File: config.mk
export PLATFORM = asap7
export DESIGN_NAME = bmult_share_sched
export DESIGN_NICKNAME = d
export VERILOG_FILES = /design/src/rtl/bmult_share_pkg.sv /design/src/rtl/bmult_share_fifo.sv /design/src/rtl/bmult_share_sched.sv
export SDC_FILE = /design/constraint.sdc
export NUM_CORES = 1
export LEC_CHECK = 0
export BUFFER_PORTS_ARGS = -buffer_cell BUFx2_ASAP7_75t_R
export CAP_MARGIN = 20
export CORE_ASPECT_RATIO = 1.25
export CORE_UTILIZATION = 52
export CORNER = TC
export DETAILED_ROUTE_END_ITERATION = 7
export PLACE_DENSITY_LB_ADDON = 0.1
export SLEW_MARGIN = 30
export SYNTH_ARGS = -nofsm -noshare
export SYNTH_HDL_FRONTEND = slang
export SYNTH_HIERARCHICAL = 1
export SYNTH_MINIMUM_KEEP_SIZE = 0
export SYNTH_SLANG_ARGS = --single-unit
File: constraint.sdc
# times in ps, capacitances in fF
create_clock -name clk -period 301 [get_ports clk]
set_input_delay 60.2 -clock clk [delete_from_list [all_inputs] [get_ports clk]]
set_output_delay 60.2 -clock clk [all_outputs]
set_load 2 [all_outputs]
File: src/rtl/bmult_share_pkg.sv
// bmult_share_pkg
// Shared definitions for the shared Booth-multiplier scheduler.
//   W_DEF / NUM_REQ_DEF / LAT_DEF / FIFO_DEPTH_DEF : default configuration
//   ID_W    : requester index width for the default NUM_REQ
//   rsp_t   : one response FIFO entry {requester id, 2W-bit product}
package bmult_share_pkg;

  localparam int W_DEF          = 10;
  localparam int NUM_REQ_DEF    = 4;
  localparam int LAT_DEF        = 1;
  localparam int FIFO_DEPTH_DEF = 4;

  localparam int ID_W = $clog2(NUM_REQ_DEF);

  typedef struct packed {
    logic [ID_W-1:0]      id;
    logic [2*W_DEF-1:0]   product;
  } rsp_t;

endpackage

File: src/rtl/bmult_share_fifo.sv
// bmult_share_fifo
// Synchronous show-ahead FIFO. The head entry is presented on rd_data
// whenever the FIFO is not empty; a write into an empty FIFO becomes
// visible on the following cycle (no fall-through path).
//   clk, rst      : clock, synchronous active-high reset
//   wr_en/wr_data : push one entry (ignored when full)
//   rd_en         : pop the head entry (ignored when empty)
//   rd_data       : head entry, zero while empty
//   count         : number of stored entries
//   full, empty   : status flags
module bmult_share_fifo
  import bmult_share_pkg::*;
#(
  parameter type entry_t = rsp_t,
  parameter int  DEPTH   = FIFO_DEPTH_DEF,
  localparam int AW      = $clog2(DEPTH)
) (
  input  logic         clk,
  input  logic         rst,
  input  logic         wr_en,
  input  entry_t       wr_data,
  input  logic         rd_en,
  output entry_t       rd_data,
  output logic [AW:0]  count,
  output logic         full,
  output logic         empty
);

  // Pointers carry one extra wrap bit so full and empty are distinguishable.
  logic [AW:0] wr_ptr;
  logic [AW:0] rd_ptr;
  entry_t      mem [DEPTH];

  logic do_write;
  logic do_read;

  assign count    = wr_ptr - rd_ptr;
  assign full     = (count == (AW+1)'(DEPTH));
  assign empty    = (wr_ptr == rd_ptr);
  assign do_write = wr_en && !full;
  assign do_read  = rd_en && !empty;

  // Head is forced to zero while empty so the outputs are clean after reset.
  assign rd_data = empty ? '0 : mem[rd_ptr[AW-1:0]];

  always_ff @(posedge clk) begin
    if (rst) begin
      wr_ptr <= '0;
      rd_ptr <= '0;
    end else begin
      if (do_write) wr_ptr <= wr_ptr + 1'b1;
      if (do_read)  rd_ptr <= rd_ptr + 1'b1;
    end
  end

  // Storage needs no reset; validity is tracked entirely by the pointers.
  always_ff @(posedge clk) begin
    if (do_write) mem[wr_ptr[AW-1:0]] <= wr_data;
  end

endmodule

File: src/rtl/bmult_share_sched.sv
// bmult_share_sched
// Round-robin scheduler sharing one pipelined Booth-multiplier datapath
// between NUM_REQ requesters. Accepted operand pairs are issued one per
// cycle; requester ids follow the datapath through a LAT-deep tag pipeline
// and completed products are queued in a response FIFO.
//   clk, rst             : clock, synchronous active-high reset
//   req_valid/req_ready  : per-requester handshake
//   req_a, req_b         : per-requester signed operands
//   mult_vld/mult_a/b    : registered issue to the datapath
//   mult_p               : datapath product (bit 2W is ignored)
//   rsp_valid/rsp_ready  : response handshake (FIFO head)
//   rsp_id, rsp_p        : requester index and product of the head
module bmult_share_sched
  import bmult_share_pkg::*;
#(
  parameter int  NUM_REQ    = NUM_REQ_DEF,
  parameter int  W          = W_DEF,
  parameter int  LAT        = LAT_DEF,
  parameter int  FIFO_DEPTH = FIFO_DEPTH_DEF,
  localparam int IDX_W      = $clog2(NUM_REQ)
) (
  input  logic                        clk,
  input  logic                        rst,
  input  logic [NUM_REQ-1:0]          req_valid,
  output logic [NUM_REQ-1:0]          req_ready,
  input  logic [NUM_REQ-1:0][W-1:0]   req_a,
  input  logic [NUM_REQ-1:0][W-1:0]   req_b,
  output logic                        mult_vld,
  output logic [W-1:0]                mult_a,
  output logic [W-1:0]                mult_b,
  input  logic [2*W:0]                mult_p,
  output logic                        rsp_valid,
  input  logic                        rsp_ready,
  output logic [IDX_W-1:0]            rsp_id,
  output logic [2*W-1:0]              rsp_p
);

  localparam int OCC_W  = $clog2(FIFO_DEPTH + 1);
  localparam int FIFO_AW = $clog2(FIFO_DEPTH);

  // Same layout as rsp_t, sized for this instance's parameters.
  typedef struct packed {
    logic [IDX_W-1:0] id;
    logic [2*W-1:0]   product;
  } entry_t;

  logic [OCC_W-1:0]             occ;
  logic [IDX_W-1:0]             rr_ptr;
  logic [IDX_W-1:0]             iss_id;
  logic [LAT-1:0]               tag_vld;
  logic [LAT-1:0][IDX_W-1:0]    tag_id;

  logic                         grant_ok;
  logic                         found;
  logic [IDX_W-1:0]             winner;
  logic [IDX_W:0]               cand_sum;
  logic [IDX_W-1:0]             cand;
  logic                         accept;
  logic                         pop;

  entry_t                       fifo_wr_data;
  entry_t                       fifo_head;
  logic                         fifo_empty;
  logic [FIFO_AW:0]             unused_fifo_count;
  logic                         unused_fifo_full;
  logic                         unused_p_msb;

  // Occupancy covers everything accepted but not yet popped, so granting
  // only while occ < FIFO_DEPTH means every in-flight product has a slot.
  // Using the registered occ keeps a same-cycle pop out of the grant path.
  always_comb begin
    grant_ok  = (occ < OCC_W'(FIFO_DEPTH));
    found     = 1'b0;
    winner    = '0;
    cand_sum  = '0;
    cand      = '0;
    req_ready = '0;
    for (int k = 0; k < NUM_REQ; k++) begin
      cand_sum = {1'b0, rr_ptr} + (IDX_W+1)'(k);
      if (cand_sum >= (IDX_W+1)'(NUM_REQ)) begin
        cand_sum = cand_sum - (IDX_W+1)'(NUM_REQ);
      end
      cand = cand_sum[IDX_W-1:0];
      if (!found && req_valid[cand]) begin
        found  = 1'b1;
        winner = cand;
      end
    end
    if (!rst && grant_ok && found) begin
      req_ready[winner] = 1'b1;
    end
  end

  assign accept = |req_ready;
  assign pop    = rsp_valid && rsp_ready;

  // Issue register, round-robin pointer and occupancy counter.
  always_ff @(posedge clk) begin
    if (rst) begin
      occ      <= '0;
      rr_ptr   <= '0;
      mult_vld <= 1'b0;
      mult_a   <= '0;
      mult_b   <= '0;
      iss_id   <= '0;
    end else begin
      mult_vld <= accept;
      if (accept) begin
        mult_a <= req_a[winner];
        mult_b <= req_b[winner];
        iss_id <= winner;
        rr_ptr <= (winner == IDX_W'(NUM_REQ - 1)) ? '0 : winner + 1'b1;
      end
      case ({accept, pop})
        2'b10:   occ <= occ + OCC_W'(1);
        2'b01:   occ <= occ - OCC_W'(1);
        default: occ <= occ;
      endcase
    end
  end

  // Tag pipeline: the id issued with mult_vld reaches the last stage in the
  // same cycle the datapath presents that product. Written as a vector
  // shift so the same code covers LAT = 1.
  always_ff @(posedge clk) begin
    if (rst) begin
      tag_vld <= '0;
      tag_id  <= '0;
    end else begin
      tag_vld <= (tag_vld << 1) | LAT'(mult_vld);
      tag_id  <= (tag_id << IDX_W) | (LAT*IDX_W)'(iss_id);
    end
  end

  assign fifo_wr_data.id      = tag_id[LAT-1];
  assign fifo_wr_data.product = mult_p[2*W-1:0];
  assign unused_p_msb         = mult_p[2*W];

  bmult_share_fifo #(
    .entry_t (entry_t),
    .DEPTH   (FIFO_DEPTH)
  ) u_rsp_fifo (
    .clk     (clk),
    .rst     (rst),
    .wr_en   (tag_vld[LAT-1]),
    .wr_data (fifo_wr_data),
    .rd_en   (pop),
    .rd_data (fifo_head),
    .count   (unused_fifo_count),
    .full    (unused_fifo_full),
    .empty   (fifo_empty)
  );

  assign rsp_valid = !fifo_empty;
  assign rsp_id    = fifo_head.id;
  assign rsp_p     = fifo_head.product;

endmodule

---- Word level (Yosys, flattened, before mapping) ----
Memory sizes are Yosys's and may differ from the RTL's. A register that Yosys moved wholly into a read port is not among the register bits.
Cells that the tools add are included.
cells by class
  multiplexer cells ....................... 34
  $mul .................................... 0
  eq/ne operators ......................... 5
  shifts and indexed selects .............. 0
  bitwise operators ....................... 0
  divide/modulo/power cells ............... 0
  magnitude comparators ................... 11
  $add $sub $neg .......................... 13
  reduce and logical (&&, ||, !) cells .... 17
operator list
  kind                                                                                 number
  10-bit binary-select mux with 2-bit select                                           2
  2-bit two-way mux                                                                    11
  22-bit two-way mux                                                                   1
  10-bit two-way mux                                                                   2
  2-bit by 3-bit < comparator with 1-bit output, second input constant                 5
  1-bit two-way mux                                                                    11
  3-bit by 1-bit adder with 3-bit output, second input constant                        3
  3-bit greater-or-equal comparator, second input constant                             3
  1-bit logical AND                                                                    9
  1-bit binary-select mux with 2-bit select                                            4
  2-bit by 1-bit subtractor with 2-bit output, second input constant                   4
  2-bit by 2-bit adder with 3-bit output, second input constant                        2
  1-bit logical NOT                                                                    6
  3-bit case mux with 2 select lines                                                   1
  2-bit == test, second input constant                                                 2
  4-bit two-way mux                                                                    1
  4-bit OR reduction                                                                   1
  2-bit by 1-bit adder with 3-bit output, second input constant                        1
  3-bit == test                                                                        1
  3-bit == test, second input constant                                                 1
  2-bit by 3-bit greater-or-equal comparator with 1-bit output, second input constant  1
  3-bit < comparator, second input constant                                            1
  3-bit by 1-bit subtractor with 3-bit output, second input constant                   1
  3-bit subtractor                                                                     1
  other kinds (5)                                                                      5
storage, ports and cells
  input port bits ......................... 108
  memories kept ........................... 1
  logic and storage cells ................. 91
  bits in writable memories ............... 88
  bits in read-only memories .............. 0
  output and inout port bits .............. 48
  latch bits .............................. 0
  register bits after elaboration ......... 37
memories
  memory          depth  width  rd ports  clocked after Yosys merged registers in  write ports  RTL line                source
  u_rsp_fifo.mem  4      22     1         1                                        1            bmult_share_fifo.sv:32  entry_t mem [DEPTH];

---- Depth between registers and ports, before layout ----
Gate-level depths: netlist of run 1.
  depth in word-level cells ............... 22
  gate-level depth with buffers ........... 11

---- Cells and area by module ----
The synthesis of run 1 kept the hierarchy.
modules (own cells, without submodules)
  module             cells each  area an instance (um2)  times used
  bmult_share_fifo   573         71.296                  1
  bmult_share_sched  335         39.905                  1

---- Least setup slack after synthesis of run 1 ----
Ideal clock, no wire load.
  path kind ............................... reg2reg
  from .................................... register u_rsp_fifo.rd_ptr[1]
  to ...................................... register with a tool-made name
  slack ................................... -34.9 ps
  library setup time ...................... 21.1 ps
  path buffers ............................ 1
  data arrival time ....................... 314.8 ps
  data required time ...................... 279.9 ps
  stages on the path, launching flop included .. 11
  cell sequence ........................... DFFHQNx1 -> XOR2x2 -> OR3x1 -> BUFx2 -> INVx2 -> INVx1 -> NAND2x1 -> INVx1 -> AND2x2 -> NAND2x1 -> AND3x1
RTL lines
  item                    RTL line                source
  from (decl)             bmult_share_fifo.sv:31  logic [AW:0] rd_ptr;
  from (signal assigned)  bmult_share_fifo.sv:52  if (do_read) rd_ptr <= rd_ptr + 1'b1;

---- Worst setup path after layout of run 1 ----
  from .................................... register u_rsp_fifo.rd_ptr[0]
  to ...................................... output rsp_p[2]
on the way
  longest elaborated chain between the ends .. 2
RTL lines
  item                RTL line                 source
  3-bit == test       bmult_share_fifo.sv:39   assign empty = (wr_ptr == rd_ptr);
  22-bit two-way mux  bmult_share_fifo.sv:44   assign rd_data = empty ? '0 : mem[rd_ptr[AW-1:0]];
  to (decl)           bmult_share_sched.sv:35  output logic [2*W-1:0] rsp_p
Every way passes these cells.

==> key figures, run 1 <==
Detailed routing
  – Initial DRT Pass Iterations: 4
  – Final WL: 2710 µm
  – M2 wire length: 944 µm
  – Average routed wire per standard cell: 2.20 µm
  – Via density: 7.45
  – DRT iter0 DRCs: 251
  – Drc violations: 0
  – M3 WL: 1430 µm
  – Antenna violation net count after detailed routing: 0
  – Vias: 9194
  – Top Layer Used: M5
  – WL M4: 275 µm

Placement
  – Hpwl dp: 1800 µm
  – Pre-CTS WS: -9.10 ps
  – Global placer's final weighted congestion: 0.549
  – Placed cell count: 1169
  – Port Buffers: 154
  – Placed instance area: 127 µm²

Clocking
  – Root buffer cell: BUFx4
  – Later-pin clock latency in the skew report: 84 ps
  – CTS tree: done
  – Number of buffers inserted by hold repair at cts: 0
  – Clock sink total: 127
  – Htree depth: 4
  – Num CTS Buffers: 17
  – Clock buffer depth: 2
  – Reg clk slew, reported paths: 16 ps

Cells and area
  – Fraction of layout instances using a drive strength above 1: 59.5%
  – Util after Layout: 65.9%
  – N_diodes: 0
  – Final net count: 1210
  – Fin area: 139 µm²
  – Area growth syn-to-layout: 25.1%
  – Fin cells: 1234

Global route
  – Number of global-route vias before repair: 8395
  – First-pass GRT wire length: 4110 µm
  – Global route overflow: 0
  – Total GRT Usage: 11.5%
  – Largest net degree at the start of global routing: 46

Worst setup path
  – Arr. time, crit path: 303 ps
  – Setup crit end kind: output pin
  – Critical path fanouts, max: 10
  – Critical path class: register to output pin
  – Startpoint types: register
  – Worst EP required: 241 ps

Synth
  – Post-Syn Area per Cell: 0.123 µm²
  – Syn nets: 1014
  – Synth warnings: 33
  – Synthesized cell area: 111 µm²
  – Cells after Synth: 905

STA
  – PnR worst setup slack: -62.0 ps
  – Period utilization: 121%
  – RSZ-0062 raised after global routing: true
  – Worst-Margin Slew: 77.2 ps
  – Post-layout min period: 363 ps
  – Final-report setup violation count: 80
  – Rel. slew slack: 75.9%
  – Fin. Hold Viols: 0
  – Slew Viols, Final: 0
  – Max Clk Rate: 2750 MHz
  – Worst clock skew: 5.60 ps

Run status
  – Violated checks: negative setup slack
  – Run status: complete, but fails checks

Run
  – Max_cap viols: 0

Power
  – Clock Power Share: 27.9%
  – Leakage: 147 nW
  – Pwr per Cell Area: 16900 nW/µm²
  – Comb power frac: 37.1%
  – Net Sw Frac: 29.7%
  – Power share of the sequential group: 35.1%
  – Worst vdd ir: 5.55 mV
  – Internal: 0.00165 W
  – NetSw: 0.000697 W

Floorplanning
  – Rows: 60
  – Initial Utilization: 52.7%
  – IO Pins: 156
  – Core area: 211 µm²
  – Die area: 276 µm²
  – Die Wd: 15.1 µm
  – DIE HEIGHT: 18.3 µm

Hold path
  – Class of the tightest hold or removal check: input pin to register
==> layer usage <==
| metal | global-route usage, % | up-vias |
|---|---|---|
| M3 | 25.0 | 594 |
| M5 | 2.94 | 0 |
| M2 | 23.8 | 4910 |
| M1 | - | 3617 |
| M6 | 0 | 0 |
| M4 | 4.15 | 73 |
| M7 | 0 | - |
==> flip-flops by register name, indices dropped and copies added, names as in the netlist, named ones only <==
register	cells
occ	3
tag_id	2
iss_id	2
u_rsp_fifo/wr_ptr	3
mult_a	10
rr_ptr	2
u_rsp_fifo/mem	88
tag_vld	1
u_rsp_fifo/rd_ptr	3
mult_vld	1
mult_b	10
==> cell usage in the layout (no fill, tap or decap), types with 6 or more instances in the layout <==
master / n
OAI21x1: 12
DFFHQNx1: 125
INVx1: 129
AO21x2: 58
BUFx3: 85
BUFx10: 19
OA211x2: 205
AO222x2: 8
XNOR2x2: 6
OA21x2: 44
AND2x2: 15
AO21x1: 59
NOR2x1: 11
AOI21x1: 6
BUFx2: 131
NAND2x1: 58
AND4x1: 6
BUFx6f: 44
AO221x1: 10
AND3x1: 21
==> per-stage QoR <==
stage / TNS [ps] / total power [W] / hold WS [ps]
floorplan: -15.9 / 0.00149 / 50.4
CTS: -1855 / 0.00233 / 18.9
finish: -1669 / 0.00234 / 20.8
global placement: -24.5 / 0.00165 / 51.8
detailed placement: -37.0 / 0.00166 / 52.4
global route: -2274 / 0.00241 / 15.4
==> worst paths after layout <==
check | start | to | slack [ps] | depth (start not counted)
min reg2reg | iss_id[0] | tag_id[0] | 51 | 1
max reg2reg | u_rsp_fifo/rd_ptr[0] | u_rsp_fifo/wr_ptr[1] | -9 | 9
min | req_b[5] | mult_b[5] | 21 | 3
max | u_rsp_fifo/rd_ptr[0] | rsp_p[2] | -62 | 6
==> worst max-delay path, stage by stage, from the launching register on <==
cell	delay, ps
DFFHQNx1	62
XNOR2x1	31
INVx2	9
OR3x2	43
BUFx6f	27
OA21x2	24
BUFx6f	18
==> cell type report <==
class | count | area, µm²
inverters | 137 | 6.21
multi-input cells | 553 | 60.9
clock buffers | 24 | 5.64
clock inverters | 8 | 1.09
well taps | 120 | 3.50
fillers | 1164 | 71.9
repair buffers | 265 | 24.5
flip-flops and latches | 127 | 37.1
==> repair_timing <==
action	4_1_cts	5_1_grt
setup endpoints to repair	63	115
gates cloned	3	5
resized for setup	38	39
pin swaps	45	72
setup buffers	16	11
==> power groups by stage <==
stage	combinational [W]	sequential [W]	clock (W)
2_1_floorplan	0.000658	0.000833	0
3_3_place_gp	0.000815	0.000838	0
3_5_place_dp	0.000819	0.000838	0
4_1_cts	0.000848	0.000822	0.000656
5_1_grt	0.000906	0.000828	0.000673
6_report	0.000869	0.000821	0.000653
No activity file was read; power rests on OpenSTA's default activity.
==> run 2, diff against run 1 <==
--- a/config.mk
+++ b/config.mk
@@ -5,7 +5,7 @@
 export SDC_FILE = /design/constraint.sdc
 export NUM_CORES = 1
 export LEC_CHECK = 0
-export BUFFER_PORTS_ARGS = -buffer_cell BUFx2_ASAP7_75t_R
+export BUFFER_PORTS_ARGS = -buffer_cell BUFx3_ASAP7_75t_R
 export CAP_MARGIN = 20
 export CORE_ASPECT_RATIO = 1.25
 export CORE_UTILIZATION = 52
==> run 2 against run 1 <==
Effect of this change: die area did not move; clock skew fell by 0.65 ps; first-iteration DRC count fell by 4.8%; highest routed layer unchanged; global-route usage fell by 0.20 points; clock-buffer cell count fell by 3; maximum frequency fell by 2.7%; sequential power barely moved; sequential cell count did not move; the flow still finishes with violations (negative setup slack); total power fell by 3.3%; non-clock buffer count fell by 25; final cell count fell by 2.0%; via count fell by 3.2%.
==> key figures, run 2 (synthesized netlist as in run 1, its figures left out) <==
Run status
  – Run status: complete, but fails checks
  – Violated checks: negative setup slack

Worst setup path
  – Most frequent CP cell: BUFx6f
  – Arr. time, crit path: 313 ps
  – Slowest stage delay, CP: 58 ps
  – Critical path cell sequence: BUFx6f > XNOR2x1 > INVx2 > OR3x2 > BUFx6f > OA21x2 > BUFx6f
  – Setup crit end kind: output pin
  – Critical path class: register to output pin
  – Max stage delay cell, worst path: DFFHQNx1
  – Worst EP required: 241 ps
  – Critical path fanouts, max: 10
  – Startpoint types: register

Clocking
  – Num CTS Buffers: 17
  – Clock buffer depth: 2
  – Reg clk slew, reported paths: 15 ps
  – Later-pin clock latency in the skew report: 83 ps
  – Htree depth: 4
  – Root buffer cell: BUFx4
  – CTS tree: done
  – Clock sink total: 127
  – Number of buffers inserted by hold repair at cts: 0

Cells and area
  – Area growth syn-to-layout: 23.3%
  – N_diodes: 0
  – Final net count: 1185
  – Util after Layout: 64.9%
  – Max reg flops: 88
  – Most frequent cells in the layout: OA211x2 (205), BUFx3 (201), INVx1 (130), DFFHQNx1 (124), AO21x1 (59)
  – Fin area: 137 µm²
  – Most common cell after layout, fill and taps aside: OA211x2
  – Fin cells: 1209
  – Fillers: 1164
  – Fraction of layout instances using a drive strength above 1: 58.6%

Run
  – Max_cap viols: 0

Floorplanning
  – Rows: 60
  – Core area: 211 µm²
  – IO Pins: 156
  – Die area: 276 µm²
  – Initial Utilization: 52.7%
  – DIE HEIGHT: 18.3 µm
  – Die Wd: 15.1 µm

Placement
  – Hpwl dp: 1800 µm
  – Global placer's final weighted congestion: 0.552
  – Placed cell count: 1165
  – Placed instance area: 129 µm²
  – Port Buffers: 154

Detailed routing
  – Via density: 7.36
  – Antenna violation net count after detailed routing: 0
  – Vias: 8902
  – Average routed wire per standard cell: 2.15 µm
  – Initial DRT Pass Iterations: 4
  – DRT iter0 DRCs: 239
  – Drc violations: 0
  – Final WL: 2600 µm

STA
  – Fin. Hold Viols: 0
  – Worst hold slack: 20.7 ps
  – Post-layout min period: 373 ps
  – RSZ-0062 raised after global routing: true
  – Slew Viols, Final: 0
  – Worst-Margin Slew: 102 ps
  – Final-report setup violation count: 34
  – Period utilization: 124%
  – PnR worst setup slack: -72.1 ps
  – Max Clk Rate: 2680 MHz
  – Worst clock skew: 4.95 ps
  – Rel. slew slack: 68.1%

Global route
  – Total GRT Usage: 11.3%
  – Largest net degree at the start of global routing: 57
  – Global route overflow: 0
  – First-pass GRT wire length: 4060 µm
  – Number of global-route vias before repair: 8309

Power
  – Worst vdd ir: 5.04 mV
  – Pwr per Cell Area: 16500 nW/µm²
  – Total power draw: 0.00227 W
  – Leakage: 143 nW

Hold path
  – Class of the tightest hold or removal check: input pin to register
-- run 2: changes by cell type in the layout (fill, tap and decap cells not counted), sizes merged --
| cell | delta |
|---|---|
| INV | +3 |
| BUF | -28 |
-- run 2: path summary, 6_finish.rpt --
kind	slack (ps)	endpoint	startpoint	cells after the start
max	-72	rsp_p[2]	u_rsp_fifo/rd_ptr[0]	7
min	21	mult_b[5]	req_b[5]	3
max reg2reg	-17	occ[0]	u_rsp_fifo/rd_ptr[0]	11
min reg2reg	48	tag_id[0]	iss_id[0]	1
-- run 2: worst max-delay path, delay by kind of cell (launching register included) --
kind / cells / cell delay, ps
flip-flops: 1 / 58
AND/OR/NAND/NOR: 1 / 44
AO/OA/AOI/OAI: 1 / 24
XOR/XNOR: 1 / 23
buffers and inverters: 4 / 76
-- run 2: final cells by class --
class                      instances  area (µm²)  area share, %
clock buffer                      21        4.52           3.30
sequential                       127        37.1           27.1
tap                              120        3.50           2.56
multi-input combinational        553        60.9           44.5
timing repair buffer             240        23.4           17.1
inverter                         137        6.18           4.52
clock inverter                    11        1.34          0.980
-- run 2: repair_timing --
item | 4_1_cts | 5_1_grt
pin swaps | 11 | 4
gates resized for setup | 18 | 10
setup buffers | 9 | 2
gates cloned | 1 | 0
setup endpoints to repair | 28 | 51
-- run 2: through the flow --
| step | setup TNS, ps | setup slack (ps) |
|---|---|---|
| floorplan | -15.9 | -7.93 |
| global placement | -32.8 | -8.42 |
| detailed placement | -31.7 | -8.49 |
| CTS | -1890 | -74.1 |
| global route | -2148 | -81.6 |
| finish | -1810 | -72.1 |
-- run 2: metal layers --
layer	vias to the layer above	track usage [%]	routed length (µm)
M7	-	0	0
M2	4702	22.8	869
M1	3568	-	-
M4	72	4.45	294
M6	0	0	0
M5	0	2.82	68
M3	560	24.8	1360
-- run 2: power breakdown --
group / switching (W) / leakage (nW) / internal [W]
clock: 0.000235 / 8.24 / 0.000337
sequential: 0.0000753 / 28.8 / 0.000748
combinational: 0.000380 / 106 / 0.000490
==> run 3, diff against run 2 <==
--- a/config.mk
+++ b/config.mk
@@ -8,6 +8,7 @@
 export BUFFER_PORTS_ARGS = -buffer_cell BUFx3_ASAP7_75t_R
 export CAP_MARGIN = 20
 export CORE_ASPECT_RATIO = 1.25
+export CORE_MARGIN = 1.5
 export CORE_UTILIZATION = 52
 export CORNER = TC
 export DETAILED_ROUTE_END_ITERATION = 7
==> constraint.sdc (replaced) <==
# times in ps, capacitances in fF
create_clock -name clk -period 299 [get_ports clk]
set_input_delay 59.8 -clock clk [delete_from_list [all_inputs] [get_ports clk]]
set_output_delay 59.8 -clock clk [all_outputs]
set_load 2 [all_outputs]
==> run 3 against run 2 <==
Effect of this change: the run still ends with negative setup slack unresolved; sequential cell count stayed put; sequential power up 0.6%; clock power rose by 20%; die area rose by 12%; clock skew is 0.40 ps higher; total power is 7.5% higher; worst setup slack gained 2.0 ps; critical path type unchanged.
==> key figures, run 3 (synthesized netlist as in run 1, its figures left out) <==
STA
  – Worst clock skew: 5.36 ps
  – Post-layout min period: 369 ps
  – Rel. slew slack: 72.3%
  – Period utilization: 123%
  – Total negative setup slack: -2657 ps
  – RSZ-0062 raised after global routing: true
  – Final-report setup violation count: 122
  – Fin. Hold Viols: 0
  – Worst-Margin Slew: 88.6 ps
  – Slew Viols, Final: 0
  – Worst hold slack: 19.4 ps
  – Max Clk Rate: 2710 MHz
  – PnR worst setup slack: -70.2 ps

Floorplanning
  – IO Pins: 156
  – Initial Utilization: 52.7%
  – Die Wd: 16.1 µm
  – DIE HEIGHT: 19.3 µm
  – Die area: 311 µm²
  – Rows: 60
  – Core area: 211 µm²

Hold path
  – Class of the tightest hold or removal check: input pin to register

Placement
  – Pre-CTS WS: -6.09 ps
  – Port Buffers: 154
  – Global placer's final weighted congestion: 0.549
  – Hpwl dp: 1880 µm

Global route
  – Largest net degree at the start of global routing: 41
  – Number of global-route vias before repair: 8252
  – Total GRT Usage: 10.5%
  – Global route overflow: 0
  – First-pass GRT wire length: 4220 µm

Cells and area
  – Fraction of layout instances using a drive strength above 1: 60.2%
  – Max reg flops: 88
  – N_diodes: 0
  – Most frequent cells in the layout: OA211x2 (205), BUFx3 (205), INVx1 (129), DFFHQNx1 (124), BUFx6f (63)
  – Final net count: 1223
  – Area growth syn-to-layout: 29.8%

Worst setup path
  – Arr. time, crit path: 309 ps
  – Setup crit end kind: output pin
  – Worst EP required: 239 ps
  – Critical path class: register to output pin
  – Startpoint types: register
  – Critical path fanouts, max: 40

Clocking
  – Clock sink total: 127
  – Clock buffer depth: 2
  – Htree depth: 4
  – Later-pin clock latency in the skew report: 84 ps
  – Reg clk slew, reported paths: 16 ps
  – Root buffer cell: BUFx4
  – Num CTS Buffers: 17
  – CTS tree: done

Detailed routing
  – DRT iter0 DRCs: 244
  – Drc violations: 0
  – Final WL: 2820 µm
  – Vias: 9137
  – Initial DRT Pass Iterations: 4
  – Via density: 7.33
  – Antenna violation net count after detailed routing: 0
  – Average routed wire per standard cell: 2.26 µm

Power
  – Worst vdd ir: 5.48 mV
  – Total power draw: 0.00244 W
  – Pwr per Cell Area: 16900 nW/µm²
  – Leakage: 159 nW

Run
  – Max_cap viols: 0

Run status
  – Violated checks: negative setup slack
  – Run status: complete, but fails checks
==> run 3: final cells by class <==
cell class | count | area [µm²]
multi-input combinational | 553 | 61.0
tap | 120 | 3.50
clock buffer | 25 | 6.08
fill | 1145 | 66.7
clock inverter | 7 | 1.20
timing repair buffer | 278 | 29.0
inverter | 137 | 6.23
sequential | 127 | 37.1
==> run 3: critical path, cell delays in order, from the launching register on <==
cell and delay (ps):
DFFHQNx2 68, BUFx10 35, OA211x2 52, OA21x2 27
BUFx6f 18
==> run 3: worst paths after layout <==
check                            endpoint  slack [ps]  cells past startpoint                 start
worst max-delay path             rsp_p[2]         -70                      4              register
worst min-delay path            mult_b[3]          19                      3              req_b[3]
worst max register to register     occ[0]         -28                     12  u_rsp_fifo/wr_ptr[0]
worst min register to register  tag_id[1]          50                      1             iss_id[1]
==> run 3: through the flow <==
stage / util (%) / cells / cell area [µm²]
final: 68.3 / 1247 / 144
after global routing: 68.3 / 1247 / 144
after CTS: 66.6 / 1227 / 140
after detailed placement: 61.1 / 1165 / 129
after global placement: 61.1 / 1165 / 129
after floorplan: - / 905 / 111
==> run 3: repair_timing <==
item / in CTS / in global routing
cloned: 3 / 9
hold endpoints to repair: 0 / 0
hold buffers: 0 / 0
pin swaps: 16 / 82
setup endpoints to repair: 42 / 127
gates resized for setup: 44 / 50
setup buffers: 27 / 12
==> run 3: routing by layer <==
metal | part of all wire (%) | wire, µm | track usage [%]
M6 | 0 | 0 | 0
M3 | 52 | 1470 | 23.3
M2 | 33 | 925 | 20.2
M5 | 3.6 | 101 | 3.02
M7 | 0 | 0 | 0
M4 | 11 | 322 | 4.35
==> run 3: power by group <==
| part | total [W] | internal, W | switching, W |
|---|---|---|---|
| logic | 0.000919 | 0.000522 | 0.000397 |
| clock network | 0.000689 | 0.000450 | 0.000239 |
| registers | 0.000828 | 0.000753 | 0.0000751 |
